--- src/rtl/pipeline_skid_register.sv ---
// Two-entry skid register for a valid/ready pipeline stage: full throughput with
// in_ready and out_valid driven straight from flops, so no ready path crosses the stage.
module pipeline_skid_register #(
    parameter int DATA_WIDTH           = 128,
    parameter int CTRL_WIDTH           = 22,
    parameter bit CTRL_CLEAR_ON_BUBBLE = 1'b1
) (
    input  logic                  clk,
    input  logic                  reset,
    input  logic                  flush,
    input  logic                  in_valid,
    output logic                  in_ready,
    input  logic [DATA_WIDTH-1:0] in_data,
    input  logic [CTRL_WIDTH-1:0] in_ctrl,
    output logic                  out_valid,
    input  logic                  out_ready,
    output logic [DATA_WIDTH-1:0] out_data,
    output logic [CTRL_WIDTH-1:0] out_ctrl,
    output logic [1:0]            occupancy
);

    // Encoding equals the number of held entries, so occupancy is the state itself.
    typedef enum logic [1:0] {
        EMPTY = 2'd0,
        ONE   = 2'd1,
        FULL  = 2'd2
    } state_e;

    state_e                state_q, state_d;
    logic [DATA_WIDTH-1:0] main_data_q, main_data_d;
    logic [CTRL_WIDTH-1:0] main_ctrl_q, main_ctrl_d;
    logic [DATA_WIDTH-1:0] skid_data_q, skid_data_d;
    logic [CTRL_WIDTH-1:0] skid_ctrl_q, skid_ctrl_d;
    logic                  in_ready_q, in_ready_d;
    logic                  out_valid_q, out_valid_d;
    logic                  in_xfer;
    logic                  out_xfer;

    assign in_xfer  = in_valid & in_ready_q;
    assign out_xfer = out_valid_q & out_ready;

    always_comb begin
        // NOTE: every _d takes its held value first so no path through this block can infer a latch.
        state_d     = state_q;
        main_data_d = main_data_q;
        main_ctrl_d = main_ctrl_q;
        skid_data_d = skid_data_q;
        skid_ctrl_d = skid_ctrl_q;

        if (flush) begin
            state_d = EMPTY;
        end else begin
            case (state_q)
                EMPTY: begin
                    if (in_xfer) begin
                        state_d     = ONE;
                        main_data_d = in_data;
                        main_ctrl_d = in_ctrl;
                    end
                end
                ONE: begin
                    if (in_xfer && !out_xfer) begin
                        state_d     = FULL;
                        skid_data_d = in_data;
                        skid_ctrl_d = in_ctrl;
                    end else if (out_xfer && !in_xfer) begin
                        state_d = EMPTY;
                    end else if (in_xfer && out_xfer) begin
                        main_data_d = in_data;
                        main_ctrl_d = in_ctrl;
                    end
                end
                FULL: begin
                    if (out_xfer) begin
                        state_d     = ONE;
                        main_data_d = skid_data_q;
                        main_ctrl_d = skid_ctrl_q;
                    end
                end
                default: state_d = EMPTY;
            endcase
        end

        // A bubble must never present write enables downstream.
        if (CTRL_CLEAR_ON_BUBBLE && state_d == EMPTY) begin
            main_ctrl_d = '0;
        end

        in_ready_d  = (state_d != FULL);
        out_valid_d = (state_d != EMPTY);
    end

    // NOTE: state flops use non-blocking assignment so every flop samples pre-edge values.
    always_ff @(posedge clk) begin
        if (reset) begin
            state_q     <= EMPTY;
            main_data_q <= '0;
            main_ctrl_q <= '0;
            skid_data_q <= '0;
            skid_ctrl_q <= '0;
            in_ready_q  <= 1'b1;
            out_valid_q <= 1'b0;
        end else begin
            state_q     <= state_d;
            main_data_q <= main_data_d;
            main_ctrl_q <= main_ctrl_d;
            skid_data_q <= skid_data_d;
            skid_ctrl_q <= skid_ctrl_d;
            in_ready_q  <= in_ready_d;
            out_valid_q <= out_valid_d;
        end
    end

    assign in_ready  = in_ready_q;
    assign out_valid = out_valid_q;
    assign out_data  = main_data_q;
    assign out_ctrl  = main_ctrl_q;
    assign occupancy = state_q;

endmodule

--- config.mk ---
export PLATFORM = asap7
export DESIGN_NAME = pipeline_skid_register
export DESIGN_NICKNAME = d
export VERILOG_FILES = /design/src/rtl/pipeline_skid_register.sv
export SDC_FILE = /design/constraint.sdc
export NUM_CORES = 1
export LEC_CHECK = 0
export BUFFER_PORTS_ARGS = -buffer_cell BUFx2_ASAP7_75t_R
export CORE_UTILIZATION = 57
export CORNER = WC
export CTS_CLUSTER_SIZE = 12
export DETAILED_ROUTE_END_ITERATION = 6
export GPL_TIMING_DRIVEN = 0
export HOLD_SLACK_MARGIN = 6.0
export PLACE_DENSITY_LB_ADDON = 0.08
export SLEW_MARGIN = 40
export SYNTH_ARGS = -nofsm -noshare
export SYNTH_HDL_FRONTEND = slang
export SYNTH_SLANG_ARGS = --single-unit
--- constraint.sdc ---
# times in ps, capacitances in fF
create_clock -name clk -period 610 [get_ports clk]
set_input_delay 61 -clock clk [delete_from_list [all_inputs] [get_ports clk]]
set_output_delay 61 -clock clk [all_outputs]
set_load 0.5 [all_outputs]
; ---- Word level (Yosys, flattened, before mapping)
; Index checks and enable logic that the tools add are counted.
[totals]
out_inout_bits = 154
wordCells = 48
ff_bits = 304
input_bits = 155
[classes]
mux = 18
reduce_logical = 12
eq_ne = 8
bitwise_logic = 3
[ops]
columns = operator, count
row1 = $mux 128, 5
row2 = $pmux 128 s3, 1
row3 = $mux 22, 5
row4 = $pmux 22 s3, 1
row5 = $ne 2x2->1 const B, 6
row6 = $mux 2, 5
row7 = $reduce_and 7->1, 1
row8 = $pmux 2 s3, 1
row9 = $logic_not 2->1, 2
row10 = $logic_and 1x1->1, 3
row11 = $reduce_and 3->1, 1
row12 = $reduce_bool 3->1, 1
row13 = $and 1x1->1, 2
row14 = $eq 2x1->1 const B, 1
row15 = $eq 2x2->1 const B, 1
row16 = $logic_not 1->1, 2
row17 = $reduce_bool 2->1, 1
row18 = $reduce_or 2->1, 1
row19 = $not 1->1, 1

; ---- Depth between registers and ports, before layout
[logic_depth]
ltp_word = 9
depth_mapped = 9
depth_no_buf = 6

; ---- Worst setup path after synthesis
; No wires, ideal clock.
[synth_timing]
kind = flip-flop to flip-flop
start = register state_q[1], in the netlist occupancy[1]
end = register skid_ctrl_q[21]
setup_slack_ps = 163.8
setup_time_ps = 27.3
t_required_ps = 582.7
t_arrival_ps = 418.9
synth_period_minus_slack_ps = 446.2
path_buffers = 4
stages_incl_launch_ff = 10
cell_sequence = DFFHQNx1 > INVx2 > BUFx6f > OR4x1 > OR3x2 > BUFx12f > BUFx12f > NAND2x1 > OA211x2 > BUFx3
[synth_via]
elab_chain_cells = 2
[synth_lines]
columns = item, line
row1 = start: declaration, 29  ; state_e state_q, state_d;
row2 = start signal: assignment, 104  ; state_q <= state_d;
row3 = $eq 2x1->1, 53  ; case (state_q)
row4 = $reduce_and 3->1 (no source line), n/a
row5 = end signal: assignment, 108  ; skid_ctrl_q <= skid_ctrl_d;
row6 = end: declaration, 33  ; logic [CTRL_WIDTH-1:0] skid_ctrl_q, skid_ctrl_d;
; Every way passes these cells.
; A chain may end at the register's enable or synchronous reset.

; ---- Worst setup path after layout
[layout_timing]
start = register state_q[1], in the netlist occupancy[1]
end = output port occupancy[1]
[layout_rtl]
columns = item, line
row1 = end: declaration, 19  ; output logic [1:0] occupancy
; No word-level cell between the ends.

==> run metrics <==
status=complete, no violations; Tot Pwr=roughly 0.0011 W; final WL=between 5000 and 6000 um; Critical Path Sink Type=primary output; final setup violation count=0; # clock sinks=between 300 and 400; startpoint types=flip-flop; area post-placement=257 um^2; peak supply drop=around 1.5 mV; Clock Tree Root=BUFx4; Routed Antenna Nets=0; DR pass1 iterations=4; asr flop ratio synth=0; hold_buf cts=306; RSZ-0062 raised after global routing=false; CTS Buf Count=39; combinational family with the most area after synthesis=simple AND/OR/NAND/NOR gates; IO Port Bufs=approximately 300; Max Clock Freq=around 1900 MHz; Worst setup startpoint=occupancy[1]; largest net degree at the start of global routing=12; switching share of power=0.244; Core Region=approximately 400 um^2; Hold Violations, Final=0; Clk Latency, worst-skew pair=around 140 ps; Max H-tree Level=2; WHS=approximately 20 ps; post-layout util=0.722; P_sw=approximately 0.00026 W; Initial Utilization=0.575; GRT Overall Usage=0.140; mapped cell area=231 um^2; Seq/Total Area, Yosys=0.384; Yosys reg bits=between 300 and 400; skew final=between 10 and 15 ps; CP Class=flip-flop to primary output; most frequent cell after synthesis=DFFHQNx1; die extent in y=between 20 and 25 um; DR DRC count=0; post-CTS setup buffer count=0; leak pwr=~4200 nW; fraction of the mapped netlist area in simple logic gates=0.241; post-synthesis net count=around 2000; final worst path period need=roughly 530 ps; ys flop type=DFFHQNx1; Compound-Gate Fraction of Synth Area=0.211; sequential cell area=slightly below 90 um^2; die width=22.1 um; multi-input logic area=approximately 100 um^2; share of cells above drive strength 1=0.462; cell area power density=about 3700 nW/um^2; synth unique cells=20; top-area cell type share of the netlist area=0.384; vias in the first global route=17900; drt wl/cell=around 2.1 um; Remaining Overflow, GRT=0; worst path required time=approximately 550 ps; Int Power=around 0.00082 W; final max-slew violation count=0; Final period util=0.876; routability congestion estimate from global placement=around 0.6; first-pass GRT wire length=slightly below 9000 um; Max Cap Viol=0; Hold Path Origin=out_ready; DP HPWL=just under 4000 um; slew margin rel.=0.603; top cells by count, synth=DFFHQNx1 (304), INVx1 (158), AO21x1 (153); Avg Cell Area, Syn=approximately 0.12 um^2; slew at the pin with the worst max-slew slack=approximately 130 ps; Synth Warn #=1; Clk pwr share=0.368; Syn Inst Count=about 1900; DR vias=19100; fill cell total of the finished layout=approximately 2000; area leader, netlist=DFFHQNx1; IO Count=between 300 and 400; post-synthesis adder-cell area fraction=0; maximum buffer depth of the clock tree=3; Setup TNS Final=0 ps; Hold WC Path Type=input pin to flip-flop; vias per cell=7.07; iteration-0 DRC count of the detailed router=roughly 350; Synth area leaders=DFFHQNx1 (38%), OA211x2 (7.6%), AOI21x1 (7.6%); clock-pin slew on the worst setup and hold paths=about 24 ps; Final nets=roughly 2700; area grow syn2layout=25.6%; quantity of gates resized following cts=0; Arrival @ worst endpoint=approximately 470 ps; post-route cell area=290 um^2; Logic pwr share=0.170; crit path max fanout=10; row count=74; Ant. Diodes=0; Seq pwr share=0.462; CTS tree=done; XOR/XNOR Fraction of Synth Area=0; reg2reg start=occupancy[1]; die area=a little under 500 um^2
## state kept, by name, summed over array words and instances, names as in the netlist
name and count:
skid_data_q 128, out_ctrl 22, skid_ctrl_q 22, out_valid 1
in_ready 1, out_data 128, occupancy 2
## critical path, stage by stage, from the launching register on
cell and delay (ps):
DFFHQNx1 95, INVx2 23, BUFx6f 34, BUFx2 64, BUFx2 69, BUFx2 41
## cell type report
type | instances | area share
multi-input combinational | 1066 | 0.360
sequential | 304 | 0.306
timing repair buffer | 615 | 0.155
buffer | 335 | 0.107
clock buffer | 68 | 0.0339
inverter | 159 | 0.0240
tap | 148 | 0.0149
clock inverter | 1 | 0.000251
## metrics by stage
stage / setup WS (ps) / cells
final: 75.5 / 2696
after global routing: 46.0 / 2696
after CTS: 68.9 / 2693
after detailed placement: 104 / 2318
after global placement: 107 / 2318
after floorplan: 164 / 1864
## worst paths after layout
path | to | slack [ps] | cells after the start
setup / recovery | occupancy[1] | 76 | 5
hold / removal | occupancy[0] | 20 | 4
setup reg to reg | out_data[2] | 93 | 8
hold reg to reg | out_data[45] | 98 | 2
## layer usage
| layer | vias up | wire length (um) | global-route usage |
|---|---|---|---|
| M7 | - | 0 | 0 |
| M3 | 1365 | 2740 | 0.287 |
| M4 | 230 | 699 | 0.0416 |
| M1 | 7500 | - | - |
| M2 | 9977 | 2050 | 0.319 |
| M6 | 0 | 0 | 0 |
| M5 | 2 | 233 | 0.0365 |
## logic make-up after synthesis
| kind of cell | count (synthesis) |
|---|---|
| compound gates | 456 |
| simple gates | 610 |
| buf+inv | 494 |
| flops | 304 |
## power groups by stage
stage               Sequential, W  Clock [W]  Combinational (W)
floorplan                0.000515          0           0.000110
global placement         0.000516          0           0.000155
detailed placement       0.000516          0           0.000156
CTS                      0.000501   0.000401           0.000183
global route             0.000502   0.000419           0.000193
finish                   0.000501   0.000399           0.000184
## cell usage in the layout (no fill, tap or decap), drive strengths merged
master / synthesis / routed
DFFHQN: 304 / 304
NAND2: 151 / 151
OA211: 151 / 151
OR2: 3 / 3
AOI21: 150 / 150
AOI22: 1 / 1
OR3: 1 / 1
INV: 159 / 160
NOR2: 150 / 150
OR4: 151 / 151
AO32: 1 / 1
AND3: 151 / 151
AND2: 3 / 3
AO21: 153 / 153
BUF: 335 / 1018
Note: power is estimated with default switching activity, not from simulation.
